This run uses the IHP SG13G2 PDK with a modified .lib file. The gates' delay, capacitance and power values were changed, so the results differ from those of the original IHP SG13G2. The other PDK files (.lef, .gds, wire RC) are unchanged.

===== src/rtl/wb_tgt_regfile_if.sv =====
// Pipelined Wishbone B4 target bus bundle for wb_tgt_regfile.
interface wb_tgt_regfile_if #(
   parameter int ADR_WIDTH = 4,
   parameter int DAT_WIDTH = 16,
   parameter int SEL_WIDTH = 2
);
   logic                 tgt_cyc_i;
   logic                 tgt_stb_i;
   logic                 tgt_we_i;
   logic [SEL_WIDTH-1:0] tgt_sel_i;
   logic [ADR_WIDTH-1:0] tgt_adr_i;
   logic [DAT_WIDTH-1:0] tgt_dat_i;
   logic                 tgt_ack_o;
   logic                 tgt_err_o;
   logic                 tgt_rty_o;
   logic                 tgt_stall_o;
   logic [DAT_WIDTH-1:0] tgt_dat_o;

   modport master (
      output tgt_cyc_i, tgt_stb_i, tgt_we_i, tgt_sel_i, tgt_adr_i, tgt_dat_i,
      input  tgt_ack_o, tgt_err_o, tgt_rty_o, tgt_stall_o, tgt_dat_o
   );

   modport slave (
      input  tgt_cyc_i, tgt_stb_i, tgt_we_i, tgt_sel_i, tgt_adr_i, tgt_dat_i,
      output tgt_ack_o, tgt_err_o, tgt_rty_o, tgt_stall_o, tgt_dat_o
   );
endinterface


===== src/rtl/wb_tgt_regfile.sv =====
// Wishbone B4 pipelined register-file target with programmable wait states.
// Out-of-range addresses terminate with err; terminations are single-cycle
// and gated by cyc so an abandoned cycle never sees a stale ack/err.
module wb_tgt_regfile #(
   parameter int ADR_WIDTH   = 4,
   parameter int DAT_WIDTH   = 16,
   parameter int SEL_WIDTH   = 2,
   parameter int WORDS       = 12,
   parameter int WAIT_STATES = 1
) (
   input  logic            clk_i,
   input  logic            async_rst_n_i,
   wb_tgt_regfile_if.slave tgt
);
   typedef enum logic {ST_IDLE, ST_WAIT} state_t;

   localparam logic [1:0]         WS      = 2'(WAIT_STATES);
   localparam logic [ADR_WIDTH:0] WORDS_L = (ADR_WIDTH+1)'(WORDS);

   state_t               state_q, state_d;
   logic [1:0]           cnt_q, cnt_d;
   logic                 req, stall, accept, adr_ok;
   logic                 ack_q, err_q;
   logic [DAT_WIDTH-1:0] dat_q;
   logic [DAT_WIDTH-1:0] mem [WORDS];

   assign req    = tgt.tgt_cyc_i & tgt.tgt_stb_i;
   assign accept = req & ~stall;
   assign adr_ok = {1'b0, tgt.tgt_adr_i} < WORDS_L;

   // Wait-counter state register
   always_ff @(posedge clk_i or negedge async_rst_n_i) begin
      if (!async_rst_n_i) begin
         state_q <= ST_IDLE;
         cnt_q   <= '0;
      end else begin
         state_q <= state_d;
         cnt_q   <= cnt_d;
      end
   end

   // Next state: count stalled request cycles, restart on accept or drop
   always_comb begin
      state_d = state_q;
      cnt_d   = cnt_q;
      if (!req || accept) begin
         state_d = ST_IDLE;
         cnt_d   = '0;
      end else begin
         case (state_q)
            ST_IDLE: begin
               if (WAIT_STATES > 0) begin
                  state_d = ST_WAIT;
                  cnt_d   = 2'd1;
               end
            end
            ST_WAIT: begin
               if (cnt_q < WS) cnt_d = cnt_q + 2'd1;
            end
            default: begin
               state_d = ST_IDLE;
               cnt_d   = '0;
            end
         endcase
      end
   end

   // Stall until the request has waited the full WAIT_STATES cycles
   always_comb begin
      stall = req & (cnt_q != WS);
   end

   // Single-cycle termination and read-data capture at each acceptance
   always_ff @(posedge clk_i or negedge async_rst_n_i) begin
      if (!async_rst_n_i) begin
         ack_q <= 1'b0;
         err_q <= 1'b0;
         dat_q <= '0;
      end else begin
         ack_q <= accept & adr_ok;
         err_q <= accept & ~adr_ok;
         if (accept) dat_q <= (!tgt.tgt_we_i && adr_ok) ? mem[tgt.tgt_adr_i] : '0;
      end
   end

   // Register file with byte-lane write enables
   always_ff @(posedge clk_i or negedge async_rst_n_i) begin
      if (!async_rst_n_i) begin
         for (int unsigned i = 0; i < WORDS; i++) mem[i] <= '0;
      end else if (accept && tgt.tgt_we_i && adr_ok) begin
         for (int unsigned i = 0; i < SEL_WIDTH; i++)
            if (tgt.tgt_sel_i[i]) mem[tgt.tgt_adr_i][8*i +: 8] <= tgt.tgt_dat_i[8*i +: 8];
      end
   end

   assign tgt.tgt_stall_o = stall;
   assign tgt.tgt_ack_o   = ack_q & tgt.tgt_cyc_i;
   assign tgt.tgt_err_o   = err_q & tgt.tgt_cyc_i;
   assign tgt.tgt_rty_o   = 1'b0;
   assign tgt.tgt_dat_o   = dat_q;
endmodule


===== src/flat_wrapper.sv =====
// flat-port wrapper written by rule: the top's interface ports become plain ports
module wb_tgt_regfile_flat 
#(
   parameter int ADR_WIDTH   = 4,
   parameter int DAT_WIDTH   = 16,
   parameter int SEL_WIDTH   = 2,
   parameter int WORDS       = 12,
   parameter int WAIT_STATES = 1
)
  (clk_i, async_rst_n_i, tgt_tgt_cyc_i, tgt_tgt_stb_i, tgt_tgt_we_i, tgt_tgt_sel_i, tgt_tgt_adr_i, tgt_tgt_dat_i, tgt_tgt_ack_o, tgt_tgt_err_o, tgt_tgt_rty_o, tgt_tgt_stall_o, tgt_tgt_dat_o);
  wb_tgt_regfile_if #(.ADR_WIDTH(ADR_WIDTH), .DAT_WIDTH(DAT_WIDTH), .SEL_WIDTH(SEL_WIDTH)) tgt_i ();
  input  logic clk_i;
  input  logic async_rst_n_i;
  input wire logic [$bits(tgt_i.tgt_cyc_i)-1:0] tgt_tgt_cyc_i;
  input wire logic [$bits(tgt_i.tgt_stb_i)-1:0] tgt_tgt_stb_i;
  input wire logic [$bits(tgt_i.tgt_we_i)-1:0] tgt_tgt_we_i;
  input wire logic [$bits(tgt_i.tgt_sel_i)-1:0] tgt_tgt_sel_i;
  input wire logic [$bits(tgt_i.tgt_adr_i)-1:0] tgt_tgt_adr_i;
  input wire logic [$bits(tgt_i.tgt_dat_i)-1:0] tgt_tgt_dat_i;
  output wire logic [$bits(tgt_i.tgt_ack_o)-1:0] tgt_tgt_ack_o;
  output wire logic [$bits(tgt_i.tgt_err_o)-1:0] tgt_tgt_err_o;
  output wire logic [$bits(tgt_i.tgt_rty_o)-1:0] tgt_tgt_rty_o;
  output wire logic [$bits(tgt_i.tgt_stall_o)-1:0] tgt_tgt_stall_o;
  output wire logic [$bits(tgt_i.tgt_dat_o)-1:0] tgt_tgt_dat_o;
  assign tgt_i.tgt_cyc_i = tgt_tgt_cyc_i;
  assign tgt_i.tgt_stb_i = tgt_tgt_stb_i;
  assign tgt_i.tgt_we_i = tgt_tgt_we_i;
  assign tgt_i.tgt_sel_i = tgt_tgt_sel_i;
  assign tgt_i.tgt_adr_i = tgt_tgt_adr_i;
  assign tgt_i.tgt_dat_i = tgt_tgt_dat_i;
  assign tgt_tgt_ack_o = tgt_i.tgt_ack_o;
  assign tgt_tgt_err_o = tgt_i.tgt_err_o;
  assign tgt_tgt_rty_o = tgt_i.tgt_rty_o;
  assign tgt_tgt_stall_o = tgt_i.tgt_stall_o;
  assign tgt_tgt_dat_o = tgt_i.tgt_dat_o;
  wb_tgt_regfile #(.ADR_WIDTH(ADR_WIDTH), .DAT_WIDTH(DAT_WIDTH), .SEL_WIDTH(SEL_WIDTH), .WORDS(WORDS), .WAIT_STATES(WAIT_STATES)) u_core (.clk_i(clk_i), .async_rst_n_i(async_rst_n_i), .tgt(tgt_i));
endmodule

===== config.mk =====
export PLATFORM = ihp-sg13g2
export DESIGN_NAME = wb_tgt_regfile_flat
export DESIGN_NICKNAME = d
export VERILOG_FILES = /design/src/rtl/wb_tgt_regfile_if.sv /design/src/rtl/wb_tgt_regfile.sv /design/src/flat_wrapper.sv
export SDC_FILE = /design/constraint.sdc
export NUM_CORES = 1
export LEC_CHECK = 0
export BUFFER_PORTS_ARGS = -buffer_cell sg13g2_buf_2
export CAP_MARGIN = 30
export CORE_UTILIZATION = 54
export CTS_CLUSTER_DIAMETER = 200
export DETAILED_ROUTE_END_ITERATION = 16
export LIB_FILES = /design/modified/sg13g2_stdcell_typ_1p20V_25C.lib
export PLACE_DENSITY = 0.81
export SLEW_MARGIN = 20
export SYNTH_ARGS = -nofsm -noshare
export SYNTH_HDL_FRONTEND = slang
export SYNTH_SLANG_ARGS = --single-unit

===== constraint.sdc =====
create_clock -name clk_i -period 0.8 [get_ports clk_i]
set_input_delay 0.08 -clock clk_i [delete_from_list [all_inputs] [get_ports clk_i]]
set_output_delay 0.08 -clock clk_i [all_outputs]
set_load 0.01 [all_outputs]

===== ihp-sg13g2_excerpts/config.mk =====
# From ihp-sg13g2/config.mk (excerpt)
# The design's config.mk overrides what is set with ?=.
export DONT_USE_CELLS += \
sg13g2_lgcp_1 \
sg13g2_sighold \
sg13g2_slgcp_1 \
sg13g2_dfrbp_2
export IO_PLACER_V ?= Metal2
export IO_PLACER_H ?= Metal3
export CORE_MARGIN ?= 17.5
export PLACE_DENSITY ?= 0.65
export MIN_ROUTING_LAYER    ?= Metal2
export MAX_ROUTING_LAYER    ?= Metal5

===== ihp-sg13g2_excerpts/tech.lef =====
# From ihp-sg13g2/lef/sg13g2_tech.lef (excerpt)
LAYER Metal1
  TYPE ROUTING ;
  DIRECTION HORIZONTAL ;
  PITCH 0.42 ;
  WIDTH 0.16 ;
END Metal1
LAYER Metal2
  TYPE ROUTING ;
  DIRECTION VERTICAL ;
  PITCH 0.48 ;
  WIDTH 0.20 ;
END Metal2
LAYER Metal3
  TYPE ROUTING ;
  DIRECTION HORIZONTAL ;
  PITCH 0.42 ;
  WIDTH 0.20 ;
END Metal3
LAYER Metal4
  TYPE ROUTING ;
  DIRECTION VERTICAL ;
  PITCH 0.48 ;
  WIDTH 0.20 ;
END Metal4
LAYER Metal5
  TYPE ROUTING ;
  DIRECTION HORIZONTAL ;
  PITCH 0.42 ;
  WIDTH 0.20 ;
END Metal5
# From ihp-sg13g2/lef/sg13g2_stdcell.lef (excerpt)
SITE CoreSite
  CLASS CORE ;
  SIZE 0.48 BY 3.78 ;
END CoreSite

===== ihp-sg13g2_excerpts/setRC.tcl =====
# From ihp-sg13g2/setRC.tcl (excerpt)
# kohm/um and pF/um, for estimates until the routed wires are extracted.
set_layer_rc -layer Metal2 -resistance 2.53519E-03 -capacitance 1.69121E-04
set_layer_rc -layer Metal3 -resistance 1.54329E-03 -capacitance 1.82832E-04
set_layer_rc -layer Metal4 -resistance 6.31424E-04 -capacitance 1.66454E-04
set_layer_rc -layer Metal5 -resistance 6.84051E-04 -capacitance 8.57431E-05
set_wire_rc -signal -resistance 2.07259E-03 -capacitance 1.73072E-04
set_wire_rc -clock -resistance 2.48603E-03 -capacitance 1.44812E-04

===== ihp-sg13g2_excerpts/modified/cells.lib =====
/* modified .lib: these are not the original PDK's values */
/* Excerpt of the modified library that the flow read. Cells: for some kinds of gate, the type with
   the most instances after synthesis of run 1. It also covers part of the worst setup path after
   synthesis of run 1. Some of that path's arcs have their delay table, with only the index points
   near the path's slews and loads. Of an arc's conditions, only those that set its delay on the
   path are kept. The other tables are samples, cut to their first index points. Everything else is
   left out. */
/* /design/modified/sg13g2_stdcell_typ_1p20V_25C.lib (modified) */
library (sg13g2_stdcell_typ_1p20V_25C) {
  delay_model : table_lookup;
  capacitive_load_unit (1,pf);
  leakage_power_unit : "1pW";
  time_unit : "1ns";
  voltage_unit : "1V";
  nom_voltage : 1.2;
  power_lut_template (POWER_7x7ds1) {
    variable_1 : input_transition_time;
    variable_2 : total_output_net_capacitance;
  }
  lu_table_template (TIMING_DELAY_7x7ds1) {
    variable_1 : input_net_transition;
    variable_2 : total_output_net_capacitance;
  }
  power_lut_template (passive_POWER_7x1ds1) {
    variable_1 : input_transition_time;
  }
  cell (sg13g2_a21oi_1) {
    area : 9.072;
    cell_leakage_power : 218.651;
    pin (Y) {
      direction : "output";
      function : "!((A1*A2)+B1)";
      timing () {
        related_pin : "A1";
        timing_sense : negative_unate;
        timing_type : combinational;
        cell_rise (TIMING_DELAY_7x7ds1) {
          index_1 ("0.0186, 0.0966, 0.174");
          index_2 ("0.001, 0.0234, 0.039");
          values ( \
            "0.0379973, 0.144749, 0.217676", \
            "0.0588447, 0.171041, 0.244311", \
            "0.0702566, 0.193146, 0.267349" \
          );
        }
      }
    }
    pin (A1) {
      direction : "input";
      capacitance : 0.00298378;
    }
    pin (A2) {
      direction : "input";
      capacitance : 0.003019;
    }
    pin (B1) {
      direction : "input";
      capacitance : 0.00284951;
    }
  }
  cell (sg13g2_and2_1) {
    area : 9.072;
    cell_leakage_power : 141.738;
    pin (X) {
      direction : "output";
      function : "(A*B)";
      timing () {
        related_pin : "A";
        timing_sense : positive_unate;
        timing_type : combinational;
        cell_rise (TIMING_DELAY_7x7ds1) {
          index_1 ("0.0186, 0.0966, 0.174");
          index_2 ("0.001, 0.0234");
          values ( \
            "0.0682864, 0.139134", \
            "0.101442, 0.173292", \
            "0.123199, 0.195901" \
          );
        }
      }
    }
    pin (A) {
      direction : "input";
      capacitance : 0.00300022;
    }
    pin (B) {
      direction : "input";
      capacitance : 0.00299262;
    }
  }
  cell (sg13g2_buf_2) {
    area : 9.072;
    cell_leakage_power : 350.382;
    pin (X) {
      direction : "output";
      function : "A";
      timing () {
        related_pin : "A";
        timing_sense : positive_unate;
        timing_type : combinational;
        cell_fall (TIMING_DELAY_7x7ds1) {
          index_1 ("0.0186, 0.0966");
          index_2 ("0.001, 0.0468");
          values ( \
            "0.0372391, 0.0747665", \
            "0.0593705, 0.0976909" \
          );
        }
      }
      internal_power () {
        related_pin : "A";
        rise_power (POWER_7x7ds1) {
          index_1 ("0.0186, 0.0966, 0.174");
          index_2 ("0.001, 0.0468, 0.078");
          values ( \
            "0.00641094, 0.00706154, 0.0070721", \
            "0.00623621, 0.0067217, 0.00688215", \
            "0.00628604, 0.00655002, 0.00661723" \
          );
        }
      }
    }
    pin (A) {
      direction : "input";
      capacitance : 0.00227876;
    }
  }
  cell (sg13g2_dfrbpq_1) {
    area : 48.9888;
    cell_leakage_power : 1072.08;
    pin (Q) {
      direction : "output";
      function : "IQ";
      timing () {
        related_pin : "CLK";
        timing_sense : non_unate;
        timing_type : rising_edge;
        cell_fall (TIMING_DELAY_7x7ds1) {
          index_1 ("0.0186, 0.0966");
          index_2 ("0.001, 0.0234");
          values ( \
            "0.0941138, 0.127562", \
            "0.117055, 0.15058" \
          );
        }
      }
    }
    pin (CLK) {
      direction : "input";
      capacitance : 0.00307434;
      internal_power () {
        rise_power (passive_POWER_7x1ds1) {
          index_1 ("0.0186, 0.0966");
          values ( \
            "0.0107154, 0.0103407" \
          );
        }
      }
    }
    pin (D) {
      direction : "input";
      capacitance : 0.00157578;
    }
    pin (RESET_B) {
      direction : "input";
      capacitance : 0.00564619;
    }
    ff (IQ,IQN) {
      clear : "RESET_B'";
      clocked_on : "CLK";
      next_state : "D";
    }
  }
  cell (sg13g2_inv_2) {
    area : 7.2576;
    cell_leakage_power : 195.232;
    pin (Y) {
      direction : "output";
      function : "!(A)";
      timing () {
        related_pin : "A";
        timing_sense : negative_unate;
        timing_type : combinational;
        cell_rise (TIMING_DELAY_7x7ds1) {
          index_1 ("0.0186, 0.0966");
          index_2 ("0.001, 0.0468");
          values ( \
            "0.0150207, 0.0708138", \
            "0.0282773, 0.106441" \
          );
        }
      }
    }
    pin (A) {
      direction : "input";
      capacitance : 0.00573163;
    }
  }
  cell (sg13g2_mux2_1) {
    area : 18.144;
    cell_leakage_power : 280.826;
    pin (X) {
      direction : "output";
      function : "(!S*A0)+(S*A1)";
      timing () {
        related_pin : "S";
        timing_sense : negative_unate;
        timing_type : combinational;
        when : "(A0 * !A1)";
        cell_fall (TIMING_DELAY_7x7ds1) {
          index_1 ("0.0186, 0.0966, 0.174");
          index_2 ("0.001, 0.0234, 0.039");
          values ( \
            "0.0887085, 0.130998, 0.154119", \
            "0.110075, 0.152318, 0.175517", \
            "0.12369, 0.165858, 0.189153" \
          );
        }
      }
      internal_power () {
        related_pin : "S";
        rise_power (POWER_7x7ds1) {
          index_1 ("0.0186, 0.0966");
          index_2 ("0.001, 0.0234, 0.039");
          values ( \
            "0.00889523, 0.00926822, 0.00929517", \
            "0.00880572, 0.0091598, 0.00921703" \
          );
        }
      }
    }
    pin (A0) {
      direction : "input";
      capacitance : 0.00308641;
    }
    pin (A1) {
      direction : "input";
      capacitance : 0.00320192;
    }
    pin (S) {
      direction : "input";
      capacitance : 0.00560584;
    }
  }
  cell (sg13g2_nand2_1) {
    area : 7.2576;
    cell_leakage_power : 160.866;
    pin (Y) {
      direction : "output";
      function : "!(A*B)";
    }
    pin (A) {
      direction : "input";
      capacitance : 0.00294365;
    }
    pin (B) {
      direction : "input";
      capacitance : 0.00303768;
    }
  }
  cell (sg13g2_nand2b_1) {
    area : 9.072;
    pin (Y) {
      direction : "output";
      function : "!(!A_N*B)";
      timing () {
        related_pin : "A_N";
        timing_sense : positive_unate;
        timing_type : combinational;
        cell_fall (TIMING_DELAY_7x7ds1) {
          index_1 ("0.0186, 0.0966, 0.174");
          index_2 ("0.001, 0.0234, 0.039");
          values ( \
            "0.0344577, 0.0872773, 0.122521", \
            "0.052172, 0.105318, 0.140646", \
            "0.063162, 0.116471, 0.151801" \
          );
        }
      }
    }
    pin (A_N) {
      direction : "input";
      capacitance : 0.00228702;
    }
    pin (B) {
      direction : "input";
      capacitance : 0.00308588;
    }
  }
  cell (sg13g2_nor2_1) {
    area : 7.2576;
    cell_leakage_power : 124.385;
    pin (Y) {
      direction : "output";
      function : "!(A+B)";
    }
    pin (A) {
      direction : "input";
      capacitance : 0.00361841;
    }
    pin (B) {
      direction : "input";
      capacitance : 0.00347368;
    }
  }
  cell (sg13g2_nor4_2) {
    area : 21.7728;
    pin (Y) {
      direction : "output";
      function : "!(A+B+C+D)";
      timing () {
        related_pin : "C";
        timing_sense : negative_unate;
        timing_type : combinational;
        cell_rise (TIMING_DELAY_7x7ds1) {
          index_1 ("0.0186, 0.0966, 0.174");
          index_2 ("0.001, 0.0468");
          values ( \
            "0.0603831, 0.241894", \
            "0.0760089, 0.259135", \
            "0.0865128, 0.275165" \
          );
        }
      }
    }
    pin (A) {
      direction : "input";
      capacitance : 0.00685307;
    }
    pin (B) {
      direction : "input";
      capacitance : 0.00680342;
    }
    pin (C) {
      direction : "input";
      capacitance : 0.00674975;
    }
    pin (D) {
      direction : "input";
      capacitance : 0.00658542;
    }
  }
  cell (sg13g2_o21ai_1) {
    area : 9.072;
    cell_leakage_power : 244.415;
    pin (Y) {
      direction : "output";
      function : "!((A1+A2)*B1)";
      timing () {
        related_pin : "A1";
        timing_sense : negative_unate;
        timing_type : combinational;
        cell_rise (TIMING_DELAY_7x7ds1) {
          index_1 ("0.0186, 0.0966");
          index_2 ("0.001, 0.0234, 0.039");
          values ( \
            "0.0507995, 0.169957, 0.251548", \
            "0.0724647, 0.194584, 0.276391" \
          );
        }
      }
    }
    pin (A1) {
      direction : "input";
      capacitance : 0.0034727;
    }
    pin (A2) {
      direction : "input";
      capacitance : 0.00344082;
    }
    pin (B1) {
      direction : "input";
      capacitance : 0.00330592;
    }
  }
  cell (sg13g2_or3_1) {
    area : 12.7008;
    cell_leakage_power : 124.361;
    pin (X) {
      direction : "output";
      function : "(A+B+C)";
    }
    pin (A) {
      direction : "input";
      capacitance : 0.0028796;
    }
    pin (B) {
      direction : "input";
      capacitance : 0.00280567;
    }
    pin (C) {
      direction : "input";
      capacitance : 0.00266742;
    }
  }
  cell (sg13g2_or4_1) {
    area : 14.5152;
    pin (X) {
      direction : "output";
      function : "(A+B+C+D)";
      timing () {
        related_pin : "D";
        timing_sense : positive_unate;
        timing_type : combinational;
        cell_fall (TIMING_DELAY_7x7ds1) {
          index_1 ("0.0186, 0.0966");
          index_2 ("0.001, 0.0234, 0.039");
          values ( \
            "0.133681, 0.216067, 0.255868", \
            "0.158247, 0.240969, 0.28041" \
          );
        }
      }
    }
    pin (A) {
      direction : "input";
      capacitance : 0.00287251;
    }
    pin (B) {
      direction : "input";
      capacitance : 0.00277184;
    }
    pin (C) {
      direction : "input";
      capacitance : 0.00273547;
    }
    pin (D) {
      direction : "input";
      capacitance : 0.00264434;
    }
  }
  cell (sg13g2_tielo) {
    area : 7.2576;
    cell_leakage_power : 69.9961;
    pin (L_LO) {
      direction : "output";
      function : "0";
    }
  }
}

# results with the modified .lib
==> Cells and area after synthesis of run 1, for the excerpt's cell types <==
{ "synth_cells_by_type": {"columns": ["cell_type", "count", "total_area_um2"], "rows": [
  ["dfrbpq_1", 213, 10434.6],
  ["mux2_1", 192, 3483.6],
  ["buf_2", 30, 272.2],
  ["and2_1", 18, 163.3],
  ["a21oi_1", 17, 154.2],
  ["o21ai_1", 16, 145.2],
  ["nand2_1", 15, 108.9],
  ["nor2_1", 12, 87.1],
  ["nor4_2", 6, 130.6],
  ["nand2b_1", 6, 54.4],
  ["or3_1", 2, 25.4],
  ["or4_1", 1, 14.5],
  ["inv_2", 1, 7.3],
  ["tielo", 1, 7.3],
  ["other types (11)", 115, 2516.0],
  ["total", 645, 17604.5]
]} }

==> Worst setup path after synthesis of run 1, arc by arc <==
Ideal clock, no wire load.
{ "synth_path_start": {"kind": "register to register", "launch_clock_arrival_ns": 0.0000} }
{ "synth_arcs": {"columns": ["cell_type", "arc", "edges", "input_slew_ns", "load_cap_pF", "arc_delay_ns"], "rows": [
  ["dfrbpq_1", "CLK -> Q", "rise -> fall", 0.0000, 0.0086, 0.0999],
  ["nand2b_1", "A_N -> Y", "fall -> fall", 0.0220, 0.0031, 0.0402],
  ["buf_4", "A -> X", "fall -> fall", 0.0188, 0.0252, 0.0484],
  ["or4_1", "D -> X", "fall -> fall", 0.0208, 0.0022, 0.1389],
  ["buf_2", "A -> X", "fall -> fall", 0.0377, 0.0204, 0.0586],
  ["nor4_2", "C -> Y", "fall -> rise", 0.0270, 0.0034, 0.0714],
  ["buf_4", "A -> X", "rise -> rise", 0.0629, 0.0453, 0.0799],
  ["mux2_1", "S -> X", "rise -> fall", 0.0380, 0.0016, 0.0951]
]} }
{ "synth_path_end": {"t_arrival_ns": 0.6325, "required_time_ns": 0.7280, "setup_slack_ns": 0.0956} }

# results with the modified .lib
==> results of run 1 <==
==> critical path, delay by kind of cell (launching register included) <==
kind	cells	cell delay, ns
DFF	1	0.11
muxes	1	0.11
buffers and inverters	2	0.17
and+or+nand+nor	3	0.29
==> timing repair <==
item                       CTS  global route
gates resized for setup      4             0
setup endpoints to repair   42            24
pin swaps                    0             1
setup buffers                1             2
==> per-layer routing <==
metal	GRT usage (%)	wire, um
Metal2	23.4	17500
Metal3	12.7	12300
Metal4	0.257	935
Metal5	0	0
==> power by group through the flow <==
| stage | combinational (mW) | sequential [mW] | clock (mW) |
|---|---|---|---|
| final | 0.989 | 14.5 | 6.59 |
| after global routing | 1.06 | 14.5 | 6.97 |
| after CTS | 0.988 | 14.5 | 6.62 |
| after detailed placement | 0.979 | 14.5 | 0 |
| after global placement | 0.946 | 14.5 | 0 |
| after floorplan | 0.607 | 14.5 | 0 |
==> placed cells by master, fill, tap and decap left out, types with 2 or more instances in the layout <==
master / netlist / final
mux2_1: 192 / 192
dfrbpq_1: 213 / 213
nand2b_1: 6 / 6
nand4_1: 4 / 4
a22oi_1: 16 / 16
or3_1: 2 / 2
and2_1: 18 / 18
buf_16: 0 / 28
buf_2: 30 / 90
mux4_1: 48 / 48
nor3_1: 2 / 2
nor2_1: 12 / 12
o21ai_1: 16 / 16
buf_4: 15 / 4
buf_1: 24 / 90
nand2_1: 15 / 15
a21oi_1: 17 / 17
nor4_2: 6 / 6
nor2b_1: 2 / 2
buf_8: 0 / 5
==> final timing paths <==
kind	start	endpoint	slack (ns)	cells after the start
min in group asynchronous	async_rst_n_i	u_core.mem[19]	0.15	2
setup reg to reg	u_core.cnt_q[1]	u_core.mem[66]	0.04	6
hold / removal	tgt_tgt_dat_i[6]	u_core.mem[6]	0.06	2
max in group asynchronous	async_rst_n_i	u_core.mem[78]	0.40	4
hold reg to reg	u_core.state_q	u_core.cnt_q[1]	0.17	2
setup / recovery	u_core.cnt_q[1]	u_core.mem[66]	0.04	6
==> cell families after synthesis <==
logic type / synth area share [%]
AOI/OAI and AO/OA: 2.69
buffers and inverters: 3.84
DFF: 59.3
muxes: 30.2
other: 0.0412
and+or+nand+nor: 3.98
==> sequential cells by signal, summed over array words and instances (netlist names) <==
signal	flops
u_core.mem	192
u_core.ack_q	1
u_core.tgt.tgt_dat_o	16
u_core.cnt_q	2
u_core.err_q	1
u_core.state_q	1
==> final cells by class <==
| type | count | area, um^2 |
|---|---|---|
| inverter | 2 | 12.7 |
| sequential | 213 | 10400 |
| timing repair buffer | 184 | 1530 |
| clock buffer | 33 | 1390 |
| tie | 1 | 7.26 |
| multi-input combinational | 360 | 6490 |
| fill | 1396 | 12100 |
| clock inverter | 1 | 10.9 |
==> reports/results.tsv, run 1 <==
stage	metric	value	unit
grt	pin count of the biggest net entering global routing	9	
synthesis	Top FF cell, synth	dfrbpq_1	
final_layout	antenna diode count	0	
final_layout	non-filler cells in the finished layout	794	
floorplan	area of the core	32000	um^2
grt	total global routing overflow	0	
sta	final setup TNS	0	ns
sta	Hold Worst Slack	0.0574	ns
final_layout	share of cells above drive strength 1	17.3	%
pwr	Seq pwr share	65.6	%
flow_run	max_cap viols	0	
grt	first-pass GRT wire length	47.6	mm
clock_network	clock sink total	213	
synthesis	Post-Synthesis Cells	645	
sta	max-fanout violation count	0	
grt	vias in the first global route	6337	
clock_network	CTS tree	built	
synthesis	share of the synthesized area in the top cell type	59.3	%
detailed_routing	DRT Pass-1 Iters	4	
sta	Worst Setup Slack, final	0.0403	ns
worst_setup_path	arrival time of the worst setup path	0.85	ns
synthesis	synthesis-stage register bit count	213	
floorplan	row count	47	
placed_design	Setup WS pre-CTS	-0.0217	ns
synthesis	register area share after synthesis	59.3	%
worst_setup_path	Worst Setup Start Kind	flop	
clock_network	CTS max path bufs	3	
pwr	Pint	18.5	mW
placed_design	dpl hpwl	22.9	mm
detailed_routing	WL/cell	38.7	um
worst_setup_path	CP Class	reg -> reg	
pwr	maximum VDD drop	12.5	mV
detailed_routing	total wire length	30.8	mm
floorplan	die area	46500	um^2
clock_network	Root Buffer	buf_8	
sta	worst rel slew slack	91.6	%
detailed_routing	Residual DRC	0	
pwr	Pleak	1250	nW
synthesis	most common cell in the netlist	dfrbpq_1	
pwr	clock share of power	29.9	%
floorplan	I/O pin cnt	47	
grt	Total Routing Usage GR	8.79	%
sta	Final Hold Fails	0	
clock_network	CTS clock-pin slew for the worst setup and hold paths	0.02	ns
synthesis	most instantiated cells after synthesis	213 x dfrbpq_1, 192 x mux2_1, 48 x mux4_1	
pwr	power per standard cell area	1110	nW/um^2
synthesis	largest area contributor in the netlist	dfrbpq_1	
worst_setup_path	Setup crit end kind	flop	
pwr	sw power	3.53	mW
floorplan	die height	216	um
synthesis	synthesized area per cell	27.3	um^2
detailed_routing	post-route ant nets	0	
sta	fmax	1320	MHz
sta	setup violators final	0	
synthesis	Syn Std Cell Area	17600	um^2
floorplan	Die X-Extent	216	um
synthesis	Net Count, Synth	672	
clock_network	cts bufs inserted	32	
worst_setup_path	Slowest-stage cell, CP	or4_1	
placed_design	placed instance count	757	
detailed_routing	Iteration-0 DRC Markers	221	
clock_network	hold_buf cts	0	
pwr	sw frac	16.0	%
worst_setup_path	CP required	0.89	ns
placed_design	port bufs	45	
sta	Final Skew	0.00533	ns
final_layout	area grow syn2layout	12.9	%
detailed_routing	Avg Vias per Cell	7.35	
sta	RSZ-0062 raised after global routing	yes	
clock_network	Clk Latency, worst-skew pair	0.16	ns
worst_setup_path	critical path peak fanout	5	
final_layout	Nets	821	
grt	initial antenna violation count	0	
sta	Tmin final	0.760	ns
worst_setup_path	crit-path max cell delay	0.15	ns
worst_hold_path	worst min path class	in -> reg	
worst_setup_path	CP Cell Sequence	nand2b_1 -> or4_1 -> buf_1 -> nor2_1 -> buf_2 -> mux2_1	
detailed_routing	DR vias	5838	
floorplan	initial core utilization	55.1	%
synthesis	yosys warns	1	
status	status	completed	
final_layout	final instance area	19900	um^2
pwr	part of the power in combinational logic	4.5	%
synthesis	ranking of synthesized cells by area	dfrbpq_1 59%, mux2_1 20%, mux4_1 10%, buf_2 1.5%, buf_4 1.2%	
floorplan	# Taps	0	
placed_design	Cell Area, Placed	18400	um^2
final_layout	fin util	62.1	%
sta	Worst Max-Slew Pin Slew	0.212	ns
sta	period utilization	95.0	%
sta	final slew viol count	0	
placed_design	GPL Wtd Cong	0.483	
clock_network	Max H-tree Level	2	
synthesis	Yosys cell types	25	
pwr	Pwr Total	22.0	mW
(Power assumes the default switching activity.)
==> run 2: changes to the inputs <==
--- a/config.mk
+++ b/config.mk
@@ -12,2 +12,3 @@
 export DETAILED_ROUTE_END_ITERATION = 16
+export HOLD_SLACK_MARGIN = 0.06
 export LIB_FILES = /design/modified/sg13g2_stdcell_typ_1p20V_25C.lib
--- a/constraint.sdc
+++ b/constraint.sdc
@@ -3,2 +3,2 @@
 set_output_delay 0.08 -clock clk_i [all_outputs]
-set_load 0.01 [all_outputs]
+set_load 0.05 [all_outputs]
# results with the modified .lib
==> run 2 against run 1 <==
Net effect:
- combinational power is 5% higher
- die area stayed put
- highest routed layer is now Metal5
- power is 0.22% higher
- final area is 1.2% higher
- clock-buffer cell count stayed put
- clock skew is 0.00056 ns lower
- non-clock buffer count is 15 higher
- global-route usage is 0.063 points higher
==> reports/results.tsv, run 2 (synthesized netlist as in run 1, its figures left out) <==
stage	metric	value	unit	change
status	status	completed		
floorplan	Die X-Extent	216	um	unchanged
pwr	sw power	3.56	mW	+0.66%
worst_setup_path	critical path peak fanout	8		+3
worst_setup_path	Worst Setup Start Kind	flop		
pwr	Seq pwr share	65.5	%	about the same
placed_design	Setup WS pre-CTS	-0.0217	ns	unchanged
floorplan	die area	46500	um^2	unchanged
worst_hold_path	Worst Hold Launch	tgt_tgt_dat_i[7]		
clock_network	CTS clock-pin slew for the worst setup and hold paths	0.02	ns	about the same
worst_setup_path	Setup crit end kind	flop		
clock_network	Clk Latency, worst-skew pair	0.16	ns	about the same
placed_design	placed instance count	757		unchanged
grt	pin count of the biggest net entering global routing	9		unchanged
worst_setup_path	Reg2Reg Depth	8		+2
final_layout	share of cells above drive strength 1	16.9	%	-0.32 points
detailed_routing	uppermost routed layer	Metal5		
worst_setup_path	FF-to-FF Start	u_core.cnt_q[1]		
final_layout	antenna diode count	0		unchanged
detailed_routing	total wire length	30.9	mm	+0.46%
final_layout	max FFs per register	192		unchanged
sta	Worst Setup Slack, final	0.0372	ns	-0.00313 ns
placed_design	port bufs	45		unchanged
placed_design	dpl hpwl	22.9	mm	unchanged
sta	setup violators final	0		unchanged
sta	Final Hold Fails	0		unchanged
worst_hold_path	Min-Delay Endpoint	u_core.mem[39]		
sta	Final Skew	0.00477	ns	-0.000563 ns
placed_design	GPL Wtd Cong	0.483		unchanged
sta	fmax	1310	MHz	-0.41%
detailed_routing	WL Metal3	12.3	mm	+0.31%
pwr	sw frac	16.1	%	+0.070 points
pwr	Pint	18.5	mW	+0.14%
clock_network	clock sink total	213		unchanged
clock_network	CTS tree	built		
clock_network	CTS max path bufs	3		unchanged
grt	total global routing overflow	0		unchanged
worst_setup_path	CP required	0.89	ns	about the same
clock_network	Root Buffer	buf_8		
detailed_routing	WL/cell	38.2	um	-1.4%
sta	worst rel slew slack	91.5	%	-0.11 points
floorplan	I/O pin cnt	47		unchanged
worst_setup_path	CP Class	reg -> reg		
detailed_routing	Metal2 WL	17.8	mm	+1.4%
clock_network	Max H-tree Level	2		unchanged
flow_run	max_cap viols	0		unchanged
final_layout	non-filler cells in the finished layout	809		+1.9%
grt	initial antenna violation count	0		unchanged
detailed_routing	DRT Pass-1 Iters	4		unchanged
final_layout	commonest non-fill, non-tap cell in the layout	dfrbpq_1		
sta	final slew viol count	0		unchanged
floorplan	die height	216	um	unchanged
clock_network	cts bufs inserted	32		unchanged
worst_setup_path	arrival time of the worst setup path	0.85	ns	about the same
worst_setup_path	worst r2r dst	u_core.mem[190]		
final_layout	Largest Register	u_core.mem		
detailed_routing	Metal4 Routed Length	792	um	-15%
detailed_routing	DR vias	5918		+1.4%
pwr	clock share of power	29.8	%	about the same
grt	Total Routing Usage GR	8.86	%	+0.063 points
pwr	maximum VDD drop	12.5	mV	about the same
pwr	Pleak	1240	nW	-0.65%
floorplan	area of the core	32000	um^2	unchanged
sta	RSZ-0062 raised after global routing	yes		
final_layout	Nets	836		+1.8%
sta	period utilization	95.4	%	+0.39 points
worst_hold_path	hold path cells	2		unchanged
final_layout	fin util	62.9	%	+0.77 points
final_layout	area grow syn2layout	14.2	%	
grt	first-pass GRT wire length	48.0	mm	+0.86%
sta	Worst Max-Slew Pin Slew	0.214	ns	+0.00271 ns
worst_setup_path	Reg2Reg Setup Slack	0.04	ns	about the same
floorplan	# Taps	0		unchanged
pwr	power per standard cell area	1100	nW/um^2	-1.0%
pwr	part of the power in combinational logic	4.7	%	+0.2 points
floorplan	row count	47		unchanged
detailed_routing	post-route ant nets	0		unchanged
detailed_routing	Residual DRC	0		unchanged
sta	max-fanout violation count	0		unchanged
sta	Tmin final	0.763	ns	+0.00313 ns
grt	vias in the first global route	6417		+1.3%
floorplan	initial core utilization	55.1	%	unchanged
detailed_routing	Avg Vias per Cell	7.32		-0.51%
worst_hold_path	worst min path class	in -> reg		
final_layout	leading cell types in the layout, fill and taps excluded	213 x dfrbpq_1, 192 x mux2_1, 90 x buf_2, 90 x buf_1, 48 x mux4_1		
detailed_routing	Iteration-0 DRC Markers	229		+3.6%
==> run 2: cell count changes in the layout (fill, tap and decap cells not counted) <==
cell,previous run,this run
dlygate4sd3_1,0,15
==> run 2: cell type report <==
| class | count | area, um^2 |
|---|---|---|
| clock buffer | 33 | 1390 |
| tie | 1 | 7.26 |
| timing repair buffer | 199 | 1770 |
| inverter | 2 | 12.7 |
| fill | 1382 | 11900 |
| sequential | 213 | 10400 |
| multi-input combinational | 360 | 6490 |
| clock inverter | 1 | 10.9 |
==> run 2: what timing repair did <==
item | CTS | global route
pin swaps | 0 | 1
gates resized for setup | 4 | 0
endpoints found under the setup margin | 42 | 24
setup buffers | 1 | 2
hold buffers | 14 | 1
hold endpoints to repair | 49 | 1
==> run 2: worst max-delay path by stage <==
| stage | startpoint | endpoint | slack [ns] | cells after the start |
|---|---|---|---|---|
| 4_1_cts | u_core.cnt_q[1] | u_core.mem[123] | 0.04 | 6 |
| 5_1_grt | u_core.cnt_q[1] | u_core.mem[65] | -0.002 | 6 |
| 3_3_place_gp | u_core.cnt_q[1] | u_core.mem[125] | 0.01 | 6 |
| 2_1_floorplan | u_core.cnt_q[1] | u_core.mem[120] | 0.1 | 7 |
| 6_report | u_core.cnt_q[1] | u_core.mem[190] | 0.04 | 8 |
| 3_5_place_dp | u_core.cnt_q[1] | u_core.mem[113] | -0.02 | 6 |
==> run 2: per-layer routing <==
metal | track usage [%] | up-vias
Metal1 | - | 2909
Metal2 | 23.5 | 2894
Metal4 | 0.257 | 4
Metal3 | 12.8 | 111
Metal5 | 0 | -
==> run 2: critical path, stage by stage (launching register included) <==
cell,delay [ns]
dfrbpq_1,0.11
nand2b_1,0.06
buf_1,0.07
nor4_2,0.08
buf_2,0.07
buf_1,0.04
nand4_1,0.06
buf_2,0.09
mux2_1,0.10
==> run 2: through the flow <==
step	total power, mW	TNS, ns	cell area [um^2]	hold slack, ns
6_report	22.1	0	20100	0.0764
5_1_grt	22.5	-0.00300	20100	0.0693
4_1_cts	22.1	0	20100	0.0607
3_5_place_dp	15.5	-0.218	18400	0.169
3_3_place_gp	15.5	0	18400	0.164
2_1_floorplan	15.1	0	17600	0.139
==> run 2: power groups by stage <==
| stage | registers [mW] | clock network, mW | logic, mW |
|---|---|---|---|
| floorplan | 14.5 | 0 | 0.615 |
| global placement | 14.5 | 0 | 0.968 |
| detailed placement | 14.5 | 0 | 1.00 |
| CTS | 14.5 | 6.62 | 1.04 |
| global route | 14.5 | 6.96 | 1.11 |
| finish | 14.5 | 6.58 | 1.04 |
==> run 3: changes to the inputs <==
- CORE_UTILIZATION: 54 -> 60
- CTS_BUF_LIST: unset -> sg13g2_buf_4 sg13g2_buf_8
- PLACE_DENSITY: 0.81 -> 0.85
- clock period: 0.8 -> 1 ns (I/O delays scaled with it)
# results with the modified .lib
==> run 3 against run 2 <==
Net effect:
- first-iteration DRC count rose by 21%
- fmax fell by 17%
- power shrank 28%
- cell count down 5.4%
- combinational power fell by 24%
- flip-flop and latch count is the same
- critical path depth shrank 3
- clock skew up 0.0015 ns
- critical path type unchanged
- largest cell class unchanged
- highest routed layer is now Metal4
==> reports/results.tsv, run 3 (synthesized netlist as in run 1, its figures left out) <==
stage	metric	value	unit	change
worst_hold_path	hold path cells	2		unchanged
clock_network	Setup Fix Bufs, Post-CTS	0		-1
pwr	Pint	13.5	mW	-27%
clock_network	hold_buf cts	0		-14
placed_design	port bufs	45		unchanged
placed_design	Cell Area, Placed	18200	um^2	-1.3%
worst_setup_path	Setup crit end kind	flop		
final_layout	antenna diode count	0		unchanged
clock_network	CTS max path bufs	3		unchanged
final_layout	Nets	792		-5.3%
detailed_routing	Avg Vias per Cell	7.44		+1.8%
worst_hold_path	Worst Hold Launch	tgt_tgt_dat_i[10]		
worst_hold_path	worst min path class	in -> reg		
status	status	completed		
floorplan	die height	206	um	-4.3%
pwr	part of the power in combinational logic	5.0	%	+0.3 points
worst_setup_path	CP Class	reg -> reg		
detailed_routing	Residual DRC	0		unchanged
sta	setup violators final	0		unchanged
detailed_routing	Metal2 WL	17.2	mm	-3.3%
detailed_routing	DRT Pass-1 Iters	4		unchanged
grt	first-pass GRT wire length	45.8	mm	-4.6%
detailed_routing	WL Metal3	11.9	mm	-3.4%
floorplan	I/O pin cnt	47		unchanged
worst_setup_path	Reg2Reg Setup Slack	0.09	ns	+0.05 ns
detailed_routing	post-route ant nets	0		unchanged
clock_network	cts bufs inserted	32		unchanged
final_layout	area grow syn2layout	7.75	%	
placed_design	dpl hpwl	21.8	mm	-4.8%
pwr	Pleak	1000	nW	-19%
sta	max-fanout violation count	0		unchanged
pwr	power per standard cell area	844	nW/um^2	-23%
grt	total global routing overflow	0		unchanged
detailed_routing	WL/cell	38.8	um	+1.5%
detailed_routing	Iteration-0 DRC Markers	276		+21%
sta	Final Skew	0.00628	ns	+0.00151 ns
clock_network	Max H-tree Level	2		unchanged
clock_network	Clk Latency, worst-skew pair	0.15	ns	about the same
grt	pin count of the biggest net entering global routing	9		unchanged
detailed_routing	DR vias	5695		-3.8%
final_layout	final instance area	19000	um^2	-5.7%
clock_network	CTS clock-pin slew for the worst setup and hold paths	0.02	ns	about the same
pwr	clock share of power	22.9	%	-6.9 points
sta	Hold Worst Slack	0.0885	ns	+0.0121 ns
worst_setup_path	worst r2r dst	u_core.mem[120]		
floorplan	# Taps	0		unchanged
detailed_routing	uppermost routed layer	Metal4		
floorplan	area of the core	28400	um^2	-11%
sta	RSZ-0062 raised after global routing	no		
clock_network	clock sink total	213		unchanged
final_layout	leading cell types in the layout, fill and taps excluded	213 x dfrbpq_1, 192 x mux2_1, 92 x buf_1		
final_layout	max FFs per register	192		unchanged
worst_setup_path	FF-to-FF Start	u_core.cnt_q[1]		
sta	period utilization	91.4	%	-4.0 points
flow_run	max_cap viols	0		unchanged
sta	Final Hold Fails	0		unchanged
sta	Tmin final	0.914	ns	+0.151 ns
pwr	maximum VDD drop	11.7	mV	-6.1%
worst_setup_path	arrival time of the worst setup path	0.99	ns	+0.14 ns
worst_setup_path	CP required	1.07	ns	+0.18 ns
final_layout	share of cells above drive strength 1	13.9	%	-3.1 points
final_layout	non-filler cells in the finished layout	765		-5.4%
pwr	sw power	2.55	mW	-28%
floorplan	Die X-Extent	206	um	-4.3%
grt	Total Routing Usage GR	9.24	%	+0.38 points
grt	initial antenna violation count	0		unchanged
worst_setup_path	critical path peak fanout	8		unchanged
clock_network	# resized after CTS	0		-4
placed_design	placed instance count	731		-3.4%
clock_network	Root Buffer	buf_8		
clock_network	CTS tree	built		
final_layout	Fill cells	1164		-16%
worst_hold_path	Min-Delay Endpoint	u_core.mem[10]		
floorplan	row count	44		-6.4%
placed_design	GPL Wtd Cong	0.483		about the same
sta	fmax	1090	MHz	-17%
floorplan	die area	42600	um^2	-8.4%
sta	worst rel slew slack	89.8	%	-1.6 points
pwr	Seq pwr share	72.1	%	+6.6 points
worst_setup_path	Reg2Reg Depth	5		-3
sta	final slew viol count	0		unchanged
sta	final setup TNS	0	ns	unchanged
sta	Worst Max-Slew Pin Slew	0.256	ns	+0.0414 ns
detailed_routing	total wire length	29.6	mm	-4.1%
worst_setup_path	Worst Setup Start Kind	flop		
grt	vias in the first global route	6175		-3.8%
pwr	sw frac	15.9	%	-0.20 points
final_layout	Largest Register	u_core.mem		
floorplan	initial core utilization	61.9	%	+6.9 points
detailed_routing	Metal4 Routed Length	549	um	-31%
final_layout	commonest non-fill, non-tap cell in the layout	dfrbpq_1		
[run 3: worst max-delay path, cell delays in order, from the launching register on]
cell      delay (ns)
dfrbpq_1        0.11
nand2b_1        0.11
or4_1           0.24
nor4_2          0.08
buf_1           0.16
mux2_1          0.14
[run 3: power by group through the flow]
stage                     sequential [mW]  clock, mW  combinational, mW
after global placement               11.6          0              0.761
after floorplan                      11.6          0              0.492
after detailed placement             11.6          0              0.785
final                                11.5       3.67              0.793
after global routing                 11.6       3.93              0.843
after CTS                            11.5       3.65              0.791
[run 3: cell type report]
class	instances	area, um^2	share of cell area (%)
Clock buffer	33	778	4.10
Multi-Input combinational cell	360	6490	34.2
Timing Repair Buffer	155	1240	6.53
Inverter	2	12.7	0.0670
Clock inverter	1	10.9	0.0574
Tie cell	1	7.26	0.0383
Sequential cell	213	10400	55.0
[run 3: stage by stage]
stage	worst slack (ns)	utilization [%]	power [mW]
final	0.0861	66.7	16.0
after global routing	0.0375	66.7	16.3
after CTS	0.0876	66.7	16.0
after detailed placement	0.0533	64.0	12.4
after global placement	0.0998	64.0	12.4
after floorplan	0.283	-	12.1
[run 3: how the worst max path moves through the flow]
stage	start	to	slack [ns]	cells after the start
floorplan	tgt_tgt_adr_i[3]	u_core.mem[120]	0.28	6
global placement	tgt_tgt_cyc_i	u_core.mem[92]	0.1	6
detailed placement	tgt_tgt_cyc_i	u_core.mem[88]	0.05	6
CTS	u_core.cnt_q[1]	u_core.mem[120]	0.09	5
global route	u_core.cnt_q[1]	u_core.mem[120]	0.04	5
finish	u_core.cnt_q[1]	u_core.mem[120]	0.09	5
[run 3: metal layers]
metal	GRT usage (%)	vias to the layer above
Metal5	0	-
Metal4	0.261	0
Metal3	13.4	93
Metal2	24.5	2779
Metal1	-	2823
